<file path="config.mk">
export PLATFORM = asap7
export DESIGN_NAME = seq_detector_moore
export DESIGN_NICKNAME = d
export VERILOG_FILES = /design/src/rtl/seq_detector_moore.sv
export SDC_FILE = /design/constraint.sdc
export NUM_CORES = 1
export LEC_CHECK = 0
export BUFFER_PORTS_ARGS = -buffer_cell BUFx2_ASAP7_75t_R
export CAP_MARGIN = 20
export CORE_MARGIN = 0.5
export CORE_UTILIZATION = 53
export CORNER = TC
export CTS_CLUSTER_DIAMETER = 20
export DETAILED_ROUTE_END_ITERATION = 8
export GPL_ROUTABILITY_DRIVEN = 0
export PLACE_DENSITY = 0.78
export SYNTH_ARGS = -nofsm -noshare
export SYNTH_HDL_FRONTEND = slang
export SYNTH_SLANG_ARGS = --single-unit
</file>
<file path="constraint.sdc">
# times in ps, capacitances in fF
create_clock -name clk -period 259 [get_ports clk]
set_input_delay 51.8 -clock clk [delete_from_list [all_inputs] [get_ports clk]]
set_output_delay 51.8 -clock clk [all_outputs]
set_load 2 [all_outputs]
</file>
<file path="src/rtl/seq_detector_moore.sv">
// -----------------------------------------------------------------------------
// seq_detector_moore
//
// Moore-type serial pattern detector for single-bit streams. One bit is
// consumed on every clock edge with en=1. The state register holds the
// length of the longest pattern prefix that is currently matched (0..N).
// The match flag y is high exactly while that length equals N. A saturating
// counter records the number of completed matches.
//
// Parameters
//   N        pattern length in bits, 1..16
//   PATTERN  target sequence; PATTERN[N-1] is expected first, PATTERN[0] last
//   OVERLAP  1: matches may share bits; 0: restart from empty after a match
//   CNT_W    width of match_count
//
// Ports
//   clk          in   rising-edge clock
//   rst          in   asynchronous active-high reset
//   en           in   sample strobe; x is consumed only when en=1
//   x            in   serial data bit
//   clr_count    in   synchronous clear of match_count (beats an increment)
//   y            out  registered match flag (state == N)
//   match_count  out  registered saturating match counter
// -----------------------------------------------------------------------------
module seq_detector_moore #(
  parameter int           N       = 4,
  parameter logic [N-1:0] PATTERN = 4'b1011,
  parameter bit           OVERLAP = 1'b1,
  parameter int           CNT_W   = 8
) (
  input  logic             clk,
  input  logic             rst,
  input  logic             en,
  input  logic             x,
  input  logic             clr_count,
  output logic             y,
  output logic [CNT_W-1:0] match_count
);

  // Reject unsupported configurations while elaborating.
  if (N < 1 || N > 16) begin : g_bad_n
    $fatal(1, "seq_detector_moore: N must be in the range 1..16");
  end
  if (CNT_W < 1) begin : g_bad_cnt_w
    $fatal(1, "seq_detector_moore: CNT_W must be at least 1");
  end

  localparam int SW = (N < 1) ? 1 : $clog2(N + 1);

  typedef logic [SW-1:0] state_t;

  localparam state_t             S_EMPTY = '0;
  localparam state_t             S_FULL  = SW'(N);
  localparam logic [CNT_W-1:0]   CNT_MAX = '1;

  // KMP-style transition. The k matched bits are always the first k bits of
  // PATTERN, so the sequence "matched bits followed by b" can be rebuilt from
  // the parameter alone: shift the pattern prefix up by one and append b.
  // The result is the longest j such that the last j bits of that sequence
  // equal the first j pattern bits. Everything except k and b is constant,
  // so this folds into a small lookup after synthesis. States above N are
  // unreachable but are treated like N so a corrupted state still recovers.
  function automatic state_t next_state_f(input state_t k_in, input logic b);
    logic [31:0] pat;
    logic [31:0] seq;
    logic [31:0] mask;
    logic [31:0] pre;
    int          k;
    int          best;
    pat  = 32'(PATTERN);
    k    = int'(k_in);
    if (k >= N) begin
      k = OVERLAP ? N : 0;
    end else begin
      k = k;
    end
    seq  = ((pat >> (N - k)) << 1) | 32'(b);
    best = 0;
    for (int j = 1; j <= 16; j++) begin
      if (j <= N && j <= k + 1) begin
        mask = (32'd1 << j) - 32'd1;
        pre  = pat >> (N - j);
        best = ((seq & mask) == pre) ? j : best;
      end else begin
        best = best;
      end
    end
    return SW'(best);
  endfunction

  state_t           state_q;
  state_t           state_d;
  logic             y_q;
  logic             y_d;
  logic [CNT_W-1:0] cnt_q;
  logic [CNT_W-1:0] cnt_d;
  logic             hit_s;

  // Next-state, match flag and counter update.
  always_comb begin
    state_d = state_q;
    hit_s   = 1'b0;
    cnt_d   = cnt_q;
    if (en) begin
      state_d = next_state_f(state_q, x);
    end else begin
      state_d = state_q;
    end
    hit_s = en & (state_d == S_FULL);
    y_d   = (state_d == S_FULL);
    if (clr_count) begin
      cnt_d = '0;
    end else if (hit_s && (cnt_q != CNT_MAX)) begin
      cnt_d = cnt_q + CNT_W'(1'b1);
    end else begin
      cnt_d = cnt_q;
    end
  end

  // State, flag and counter registers with asynchronous reset.
  always_ff @(posedge clk or posedge rst) begin
    if (rst) begin
      state_q <= S_EMPTY;
      y_q     <= 1'b0;
      cnt_q   <= '0;
    end else begin
      state_q <= state_d;
      y_q     <= y_d;
      cnt_q   <= cnt_d;
    end
  end

  assign y           = y_q;
  assign match_count = cnt_q;

endmodule
</file>
* Word level (Yosys, flattened, before mapping)
Cells that the tools add are included.
** Operators by class
- $add $sub $neg :: 3
- $mul :: 0
- Div/mod/pow operators :: 0
- Magnitude comparators :: 5
- Eq/ne operators :: 5
- Shift-type cells :: 1
- Mux-type cells :: 13
- Bitwise operators :: 2
- Reduce and logical (&&, ||, !) cells :: 2
** Operators with widths (number)
- less-or-equal comparator 3 x 32 -> 1 bit, first input constant :: 2
- adder 32 x 2 -> 32 bit, second input constant :: 1
- less-or-equal comparator 2 x 32 -> 1 bit, first input constant :: 1
- less-or-equal comparator 4 x 32 -> 1 bit, first input constant :: 1
- two-way mux 32 bit :: 1
- right shift 4 x 32 -> 3 bit, first input constant :: 1
- subtractor 4 x 32 -> 32 bit, first input constant :: 1
- two-way mux 3 bit :: 7
- two-way mux 8 bit :: 2
- adder 8 x 1 -> 8 bit, second input constant :: 1
- inequality test 8 bit, second input constant :: 1
- == test 3 bit, second input constant :: 2
- == test 4 bit, second input constant :: 1
- OR 4 x 1 -> 4 bit :: 1
- >= comparator 3 bit, second input constant :: 1
- == test 2 bit, second input constant :: 1
- two-way mux 1 bit :: 2
- two-way mux 2 bit :: 1
- nonzero test 2 bit :: 1
- AND 1 bit :: 1
- logical AND 1 bit :: 1
** Storage, ports and cells
- Register bits after elaboration :: 12
- Bits in latches :: 0
- RAM bits :: 0
- Bits in read-only memories :: 0
- Bits of input ports :: 5
- Output and inout bits :: 9
- Logic and storage cells :: 34
- Memories kept :: 0

* Depth between registers and ports, before layout
Gate-level depths: netlist (run 1).
- Depth in word-level cells :: 20
- Depth in mapped cells :: 4
- Depth with buffers taken out :: 4

* Worst setup path after synthesis (run 1)
No wires, ideal clock.
- Kind :: register -> register
- From :: reg cnt_q[1], in the netlist match_count[1]
- To :: reg cnt_q[6], in the netlist match_count[6]
- Arrival time :: 229.9 ps
- Required time :: 250.5 ps
- Setup slack :: 20.6 ps
- Stages on the path, launching flop included :: 5
- Buffers on the path :: 0
- Cell sequence :: DFFASRHQNx1 > OR4x2 > OR3x1 > OR3x1 > OA211x2
** Between the ends
- Cells in the longest elaborated chain, start to end :: 3
** Ends and longest elaborated chain
- start: declaration :: line 95 : logic [CNT_W-1:0] cnt_q;
- start signal: assignment :: line 129 : cnt_q <= cnt_d;
- adder 8 x 1 -> 8 bit / inequality test 8 bit (equally long branches) :: line 114, 113
- two-way mux 8 bit / logical AND 1 bit (equally long branches) :: line 113 : end else if (hit_s && (cnt_q != CNT_MAX)) begin
- two-way mux 8 bit / nonzero test 2 bit (equally long branches)
Several ways; a longest one is shown, not always the timed one. The select of a mux whose other input is x is not followed.
A chain may end at the register's enable or synchronous reset.

* Worst setup path after layout (run 1)
- From :: reg cnt_q[0], in the netlist match_count[0]
- To :: reg cnt_q[6], in the netlist match_count[6]
The elaborated chain is that of the path after synthesis.

==> metrics.txt, run 1 <==
R2R Path End=match_count[6]$_DFFE_PP0P_; Cells after Synth=72; Die ar.=27.7 um2; RSZ-0062 raised after global routing=no; post-route minimum period=236 ps; vias in the first global route=roughly 760; cts repair resizes=0; IO Count=14; drt pass-1 iters=2; Num CTS Buffers=3; most frequent CP cell=OR3x1; Max IR drop VDD=~2800 uV; number of synthesized register bits=12; final worst path period share=91.1%; clock-pin slew on the worst setup and hold paths=between 20 and 25 ps; Clk pwr share=47.3%; hold depth=2; kind of critical path=flop to flop; worst-margin pin slew=102 ps; post-synth top area share=47.1%; Core Area=17.1 um2; Root Buffer=BUFx2; fillers=87; Buf/Inv on CP=0; number of DRC markers in iteration 0=4; Critical Path, Cell by Cell=OR4x2 -> OR3x1 -> OR3x1 -> OA211x2; Cell Area, Synth=9.65 um2; most frequent cells in the layout=INVx1 (17), BUFx2 (16), DFFASRHQNx1 (12), TIEHIx1 (12), OA211x2 (7); largest net degree at the start of global routing=13; Crit. End Element=flop; status=finished clean; CTS sink cnt=12; register-to-register setup slack=roughly 23 ps; Logic pwr share=14.1%; skew final=around 2.9 ps; critical path's top delay family=simple AND/OR/NAND/NOR gates; library cells used by synthesis=19; Reg2Reg Depth=4; Final Setup Violations=0; number of port buffers=13; commonest non-fill, non-tap cell in the layout=INVx1; GRT Total Usage=under 10%; max_cap viols=0; share of layout cells above drive strength 1=approximately 32%; H-tree lvl count=1; fin cells=136; routed vias/inst=5.91; dpl hpwl=132 um; multi-input logic area=4.32 um2; Post-CTS Hold Buffers=0; Max transition margin=68.0%; initial core utilization=56.6%; fin. max-slew vios=0; wire length on M4=13 um; Psw=0.0280 mW; global-route wire length before repair=301 um; WL M3=88 um; placed cells=132; Die Ht=5.27 um; worst hold path endpoint=match_count[7]$_DFFE_PP0P_; Vias=~800; fin nets=112; Ys Warns=1; Max Root-Sink Buffers=2; antenna-violating nets left=0; PD cells=7090 nW/um2; utilization after layout=about three quarters; Net Sw Frac=a little under a third; hold path start=clr_count; CP peak stage delay=~64 ps; WHS=19.3 ps; HP Class=input pin to flop; worst path arrival time=272 ps; Cell Area, Placed=12.5 um2; design area=12.9 um2; CP startpoint kind=flop; DR DRC count=0; Sum Neg Setup Slack=0 ps; pre-CTS setup slack=23.2 ps; wire per inst=1.26 um; M2 wire length=64 um; synthesized area per cell=0.134 um2; LEAKAGE=9.99 nW; Int Power=0.0632 mW; area grow syn2layout=33.4%; Synth area leaders=DFFASRHQNx1 (47%), OA211x2 (8.5%), INVx1 (7.7%); Pwr Total=0.0912 mW; largest area contributor in the netlist=DFFASRHQNx1; CTS tree=done; GR Overflow Total=0; Worst-Skew Late Latency=41 ps; CP max-delay cell=DFFASRHQNx1; sequential power share=38.6%; diode count=0; Die X=between 5 and 6 um; Max Clk Rate=4240 MHz; final hold viol count=0; Final WS setup=23.0 ps; r2r startpoint=match_count[0]$_DFFE_PP0P_; # rows=15; Crit path required time=between 200 and 300 ps; Post-CTS Setup Repair Bufs=0; DRT Wirelength=172 um; register area=around 4.5 um2; Worst Path Max Fanout=6; sequential area share after synthesis=47.1%
[worst max path at each step]
| stage | slack [ps] | from | cells after the start | to |
|---|---|---|---|---|
| after global routing | 19 | match_count[0]$_DFFE_PP0P_ | 4 | match_count[6]$_DFFE_PP0P_ |
| final | 23 | match_count[0]$_DFFE_PP0P_ | 4 | match_count[6]$_DFFE_PP0P_ |
| after detailed placement | 23 | en | 5 | match_count[5]$_DFFE_PP0P_ |
| after CTS | 23 | match_count[0]$_DFFE_PP0P_ | 4 | match_count[6]$_DFFE_PP0P_ |
| after global placement | 27 | en | 5 | match_count[5]$_DFFE_PP0P_ |
| after floorplan | 21 | match_count[1]$_DFFE_PP0P_ | 4 | match_count[6]$_DFFE_PP0P_ |
[power by group through the flow]
stage | registers, mW | clock network [mW] | logic [mW]
floorplan | 0.0362 | 0 | 0.00930
global placement | 0.0362 | 0 | 0.0125
detailed placement | 0.0363 | 0 | 0.0126
CTS | 0.0353 | 0.0432 | 0.0126
global route | 0.0354 | 0.0448 | 0.0136
finish | 0.0352 | 0.0432 | 0.0128
[registers in the layout, indices dropped and copies added (netlist names)]
name / count
state_q: 3
y: 1
match_count: 8
[cell type report]
type | instances | share of cell area [%]
clock buffers | 4 | 3.06
well taps | 30 | 6.80
multi-input cells | 42 | 33.5
tie cells | 12 | 4.08
inverters | 17 | 5.78
flip-flops and latches | 12 | 35.3
repair buffers | 19 | 11.4
[synthesized netlist by cell type]
cell,number
AND4x1,1
OR3x2,1
AND3x1,1
OR3x1,4
OA211x2,7
NOR2x1,3
AND5x1,2
TIEHIx1,1
OR2x4,1
OAI21x1,5
OR4x1,4
INVx1,17
AOI21x1,1
DFFASRHQNx1,12
OR5x1,2
OR2x2,1
AO21x1,6
NAND2x1,2
OR4x2,1
[per-layer routing]
metal / vias up / share of wire [%] / track usage [%]
M7: - / 0 / 0
M6: 0 / 0 / 0
M5: 0 / 3.5 / 3.36
M4: 13 / 7.6 / 1.85
M3: 40 / 51 / 17.8
M2: 442 / 37 / 19.3
M1: 309 / - / -
[cells by family (layout without fill, tap and decap cells)]
logic type	Yosys count	count (layout)	share of synthesized area (%)
and+or+nand+nor	23	23	23.6
AOI/OAI and AO/OA	19	19	21.1
buffers and inverters	17	40	7.70
DFF	12	12	47.1
other	1	12	0.453
(Power assumes the default switching activity.)
==> inputs of run 2 (changes only) <==
==> constraint.sdc (replaced) <==
# times in ps, capacitances in fF
create_clock -name clk -period 269 [get_ports clk]
set_input_delay 53.8 -clock clk [delete_from_list [all_inputs] [get_ports clk]]
set_output_delay 53.8 -clock clk [all_outputs]
set_load 2 [all_outputs]
==> run 2 against run 1 <==
Compared with the run above:
- non-clock buffer count is 1 lower
- setup slack better by 2.5 ps
- global-route usage is 0.80 points lower
- first-iteration DRC count is 130% higher
- sequential share of layout area is 0.74 points higher
- sequential cell count stayed put
- combinational power is 4% lower
- utilization is 1.5 points lower
- final area is 2.0% lower
- routed wire length is 4.7% lower
- register-to-register slack better by 3 ps
- critical path type unchanged
==> metrics.txt, run 2 (synthesis results as in run 1) <==
Vias=817 (was 804); hold depth=2 (unchanged); Critical Path, Cell by Cell=OR4x2 -> OR3x1 -> OR3x1 -> OA211x2 (unchanged); fillers=95 (was 87); kind of critical path=flop to flop (unchanged); Cell Area, Placed=12.4 um2 (was 12.5 um2); fin cells=134 (was 136); cts repair resizes=0 (unchanged); diode count=0 (unchanged); CP startpoint kind=flop (unchanged); dpl hpwl=127 um (was 132 um); Max Root-Sink Buffers=2 (unchanged); Clk pwr share=36.6% (was 47.3%); GRT Total Usage=7.82% (was 8.62%); number of DRC markers in iteration 0=9 (was 4); wire per inst=1.22 um (was 1.26 um); Root Buffer=BUFx2 (unchanged); most frequent cells in the layout=INVx1 (17), BUFx2 (16), DFFASRHQNx1 (12), TIEHIx1 (12), OA211x2 (7) (unchanged); RSZ-0062 raised after global routing=no (unchanged); CP max-delay cell=DFFASRHQNx1 (unchanged); Final WS setup=25.6 ps (was 23.0 ps); max_cap viols=0 (unchanged); Sum Neg Setup Slack=0 ps (unchanged); global-route wire length before repair=273 um (was 301 um); routed vias/inst=6.10 (was 5.91); initial core utilization=56.6% (unchanged); Post-CTS Setup Repair Bufs=0 (unchanged); CP peak stage delay=73 ps (was 64 ps); sequential power share=46.6% (was 38.6%); GR Overflow Total=0 (unchanged); Crit. End Element=flop (unchanged); Pwr Total=0.0731 mW (was 0.0912 mW); commonest non-fill, non-tap cell in the layout=INVx1 (unchanged); largest net degree at the start of global routing=13 (unchanged); # rows=15 (unchanged); M2 Track Usage GR=18.6% (was 19.3%); Psw=0.0244 mW (was 0.0280 mW); gr busiest metal=M2 (unchanged); vias in the first global route=700 (was 761); number of port buffers=13 (unchanged); Die Ht=5.27 um (unchanged); placed cells=131 (was 132); H-tree lvl count=1 (unchanged); Crit path required time=305 ps (was 295 ps); most frequent CP cell=OR3x1 (unchanged); IO Count=14 (unchanged); design area=12.6 um2 (was 12.9 um2); antenna-violating nets left=0 (unchanged); DRT Wirelength=164 um (was 172 um); Net Sw Frac=33.4% (was 30.7%); Worst-Skew Late Latency=39 ps (was 41 ps); critical path's top delay family=simple AND/OR/NAND/NOR gates (unchanged); Largest register FFs=8 (unchanged); Max Clk Rate=4110 MHz (was 4240 MHz); drt pass-1 iters=2 (unchanged); CTS sink cnt=12 (unchanged); utilization after layout=73.9% (was 75.5%); DR DRC count=0 (unchanged); CTS tree=done (unchanged); LEAKAGE=9.55 nW (was 9.99 nW); worst path arrival time=280 ps (was 272 ps); HP Class=input pin to flop (unchanged); Core Area=17.1 um2 (unchanged); Logic pwr share=16.9% (was 14.1%); fin. max-slew vios=0 (unchanged); Max IR drop VDD=2360 uV (was 2760 uV); M3 Usage GRT=14.6% (was 17.8%); Reg2Reg Depth=4 (unchanged); Die X=5.27 um (unchanged); Num CTS Buffers=3 (unchanged); Worst Path Max Fanout=6 (unchanged); post-route minimum period=243 ps (was 236 ps); share of layout cells above drive strength 1=30.8% (was 32.1%); final worst path period share=90.5% (was 91.1%); Buf/Inv on CP=0 (unchanged); Worst path depth=4 (unchanged); skew final=2.54 ps (was 2.87 ps); Max transition margin=69.4% (was 68.0%); pre-CTS setup slack=29.2 ps (was 23.2 ps); clock-pin slew on the worst setup and hold paths=20 ps (was 23 ps); final hold viol count=0 (unchanged); status=finished clean (unchanged); fin nets=111 (was 112); Int Power=0.0487 mW (was 0.0632 mW); worst-margin pin slew=98.1 ps (was 102 ps); WHS=24.5 ps (was 19.3 ps); PD cells=5800 nW/um2 (was 7090 nW/um2); routing usage on M4=2.47% (was 1.85%); Final Setup Violations=0 (unchanged); area grow syn2layout=30.7% (was 33.4%); Die ar.=27.7 um2 (unchanged); Post-CTS Hold Buffers=0 (unchanged)
run 2: path summary, 6_finish.rpt:
| kind | start | slack [ps] | endpoint |
|---|---|---|---|
| max | match_count[3]$_DFFE_PP0P_ | 26 | match_count[6]$_DFFE_PP0P_ |
| min | clr_count | 24 | match_count[7]$_DFFE_PP0P_ |
| max reg2reg | match_count[3]$_DFFE_PP0P_ | 26 | match_count[6]$_DFFE_PP0P_ |
| min reg2reg | match_count[7]$_DFFE_PP0P_ | 68 | match_count[7]$_DFFE_PP0P_ |
| max in group asynchronous | rst | 213 | match_count[0]$_DFFE_PP0P_ |
| min in group asynchronous | rst | 33 | match_count[3]$_DFFE_PP0P_ |
run 2: routing by layer:
metal / wire, um / vias to the layer above
M7: 0 / -
M6: 0 / 0
M5: 5 / 0
M4: 18 / 12
M3: 81 / 62
M2: 58 / 437
M1: - / 306
run 2: final cells by class:
| cell class | count | area (um2) | share of cell area, % |
|---|---|---|---|
| timing repair buffer | 18 | 1.39 | 11.0 |
| multi-input combinational | 42 | 4.32 | 34.2 |
| sequential | 12 | 4.55 | 36.1 |
| clock buffer | 3 | 0.219 | 1.73 |
| tie | 12 | 0.525 | 4.16 |
| tap | 30 | 0.875 | 6.94 |
| inverter | 17 | 0.744 | 5.90 |
run 2: power by group through the flow:
stage / registers, mW / logic (mW) / clock network [mW]
2_1_floorplan: 0.0349 / 0.00896 / 0
6_report: 0.0340 / 0.0123 / 0.0267
3_5_place_dp: 0.0350 / 0.0121 / 0
3_3_place_gp: 0.0349 / 0.0121 / 0
5_1_grt: 0.0341 / 0.0131 / 0.0288
4_1_cts: 0.0340 / 0.0122 / 0.0273
==> inputs of run 3 (changes only) <==
--- a/config.mk
+++ b/config.mk
@@ -6,14 +6,17 @@
 export NUM_CORES = 1
 export LEC_CHECK = 0
 export BUFFER_PORTS_ARGS = -buffer_cell BUFx2_ASAP7_75t_R
-export CAP_MARGIN = 20
+export CAP_MARGIN = 30
+export CELL_PAD_IN_SITES_DETAIL_PLACEMENT = 1
+export CELL_PAD_IN_SITES_GLOBAL_PLACEMENT = 1
 export CORE_MARGIN = 0.5
-export CORE_UTILIZATION = 53
+export CORE_UTILIZATION = 42
 export CORNER = TC
 export CTS_CLUSTER_DIAMETER = 20
 export DETAILED_ROUTE_END_ITERATION = 8
 export GPL_ROUTABILITY_DRIVEN = 0
-export PLACE_DENSITY = 0.78
+export GPL_TIMING_DRIVEN = 0
+export PLACE_DENSITY_LB_ADDON = 0.1
 export SYNTH_ARGS = -nofsm -noshare
 export SYNTH_HDL_FRONTEND = slang
 export SYNTH_SLANG_ARGS = --single-unit
==> run 3 against run 2 <==
Compared with the run above:
- worst hold slack is essentially flat
- setup slack lost 10 ps
- global-route usage shrank 0.62 points
- via count shrank 4.4%
- critical path depth is the same
- first-iteration DRC count grew 110%
- highest routed layer unchanged
- maximum frequency shrank 3.9%
==> metrics.txt, run 3 (synthesis results as in run 1) <==
status=finished clean (unchanged); share of layout cells above drive strength 1=27.3% (was 30.8%); dpl hpwl=150 um (was 127 um); Die Ht=5.79 um (was 5.27 um); DRT Wirelength=190 um (was 164 um); most frequent CP cell=OR3x1 (unchanged); largest net degree at the start of global routing=13 (unchanged); Root Buffer=BUFx2 (unchanged); Largest register FFs=8 (unchanged); Post-CTS Setup Repair Bufs=0 (unchanged); r2r startpoint=match_count[1]$_DFFE_PP0P_ (was match_count[3]$_DFFE_PP0P_); routed vias/inst=5.87 (was 6.10); Pwr Total=0.0736 mW (was 0.0731 mW); Max IR drop VDD=2220 uV (was 2360 uV); H-tree lvl count=1 (unchanged); most frequent cells in the layout=INVx1 (17), BUFx2 (16), DFFASRHQNx1 (12), TIEHIx1 (12), OA211x2 (7) (unchanged); Max Root-Sink Buffers=2 (unchanged); wire per inst=1.43 um (was 1.22 um); post-route minimum period=253 ps (was 243 ps); CP startpoint kind=flop (unchanged); Critical Path, Cell by Cell=OR4x2 -> OR3x1 -> OR3x1 -> OA211x2 (unchanged); register-to-register setup slack=16 ps (was 26 ps); Crit. End Element=flop (unchanged); Critical Path Start=match_count[1]$_DFFE_PP0P_ (was match_count[3]$_DFFE_PP0P_); CTS sink cnt=12 (unchanged); CP max-delay cell=DFFASRHQNx1 (unchanged); LEAKAGE=8.51 nW (was 9.55 nW); Max transition margin=68.3% (was 69.4%); Sum Neg Setup Slack=0 ps (unchanged); drt pass-1 iters=3 (was 2); area grow syn2layout=27.3% (was 30.7%); Max Clk Rate=3950 MHz (was 4110 MHz); diode count=0 (unchanged); kind of critical path=flop to flop (unchanged); DR DRC count=0 (unchanged); clock-pin slew on the worst setup and hold paths=21 ps (was 20 ps); Final Setup Violations=0 (unchanged); number of port buffers=13 (unchanged); fin nets=106 (was 111); critical path's top delay family=simple AND/OR/NAND/NOR gates (unchanged); Worst Path Max Fanout=6 (unchanged); Die ar.=33.6 um2 (was 27.7 um2); Crit path required time=305 ps (about the same); fin. max-slew vios=0 (unchanged); hold path start=clr_count (unchanged); final worst path period share=94.2% (was 90.5%); GRT Total Usage=7.20% (was 7.82%); commonest non-fill, non-tap cell in the layout=INVx1 (unchanged); cts repair resizes=0 (unchanged); PD cells=5990 nW/um2 (was 5800 nW/um2); global-route wire length before repair=314 um (was 273 um); number of DRC markers in iteration 0=19 (was 9); Worst-Skew Late Latency=39 ps (about the same); Post-CTS Hold Buffers=0 (unchanged); # rows=17 (was 15); HP Class=input pin to flop (unchanged); Num CTS Buffers=3 (unchanged); antenna-violating nets left=0 (unchanged); IO Count=14 (unchanged); CTS tree=done (unchanged); initial core utilization=44.3% (was 56.6%); vias in the first global route=754 (was 700); worst path arrival time=289 ps (was 280 ps); worst-margin pin slew=101 ps (was 98.1 ps); final hold viol count=0 (unchanged); max_cap viols=0 (unchanged); RSZ-0062 raised after global routing=no (unchanged); Buf/Inv on CP=0 (unchanged); Core Area=21.8 um2 (was 17.1 um2); GR Overflow Total=0 (unchanged); Die X=5.79 um (was 5.27 um); CP peak stage delay=78 ps (was 73 ps); Vias=781 (was 817); skew final=2.33 ps (was 2.54 ps)
[run 3: cell count changes in the layout (fill, tap and decap cells not counted)]
cell	previous run	this run
BUFx3	5	0
[run 3: per-layer routing]
metal / vias up / wire length, um / GRT usage (%)
M1: 296 / - / -
M2: 445 / 79 / 17.1
M3: 31 / 93 / 13.8
M4: 9 / 11 / 2.00
M5: 0 / 5 / 2.71
M6: 0 / 0 / 0
M7: - / 0 / 0
[run 3: final timing paths]
check	endpoint	cells after the start
hold reg to reg	match_count[7]$_DFFE_PP0P_	1
setup / recovery	match_count[6]$_DFFE_PP0P_	4
hold / removal	match_count[7]$_DFFE_PP0P_	2
min in group asynchronous	state_q[0]$_DFF_PP0_	2
setup reg to reg	match_count[6]$_DFFE_PP0P_	4
max in group asynchronous	match_count[6]$_DFFE_PP0P_	2
[run 3: power breakdown]
group | switching (mW) | internal, mW
clock network | 0.0157 | 0.0115
registers | 0.00114 | 0.0330
logic | 0.00816 | 0.00403
total | 0.0250 | 0.0485
[run 3: metrics by stage]
step                      std cells  area (um2)  utilization [%]  worst slack, ps  hold slack (ps)
after floorplan                  83        10.1                -             30.6             48.4
after global placement          130        12.1             55.3             19.1             69.3
after detailed placement        130        12.1             55.3             18.3             70.0
after CTS                       133        12.3             56.4             15.4             23.4
after global routing            133        12.3             56.4             9.45             23.9
final                           133        12.3             56.4             15.6             24.5
[run 3: cell type report]
cell class	count	area, um2
Inverter	17	0.744
Sequential cell	12	4.55
Multi-Input combinational cell	42	4.32
Tap cell	34	0.991
Timing Repair Buffer	13	0.948
Clock buffer	3	0.219
Tie cell	12	0.525
Fill cell	177	9.52
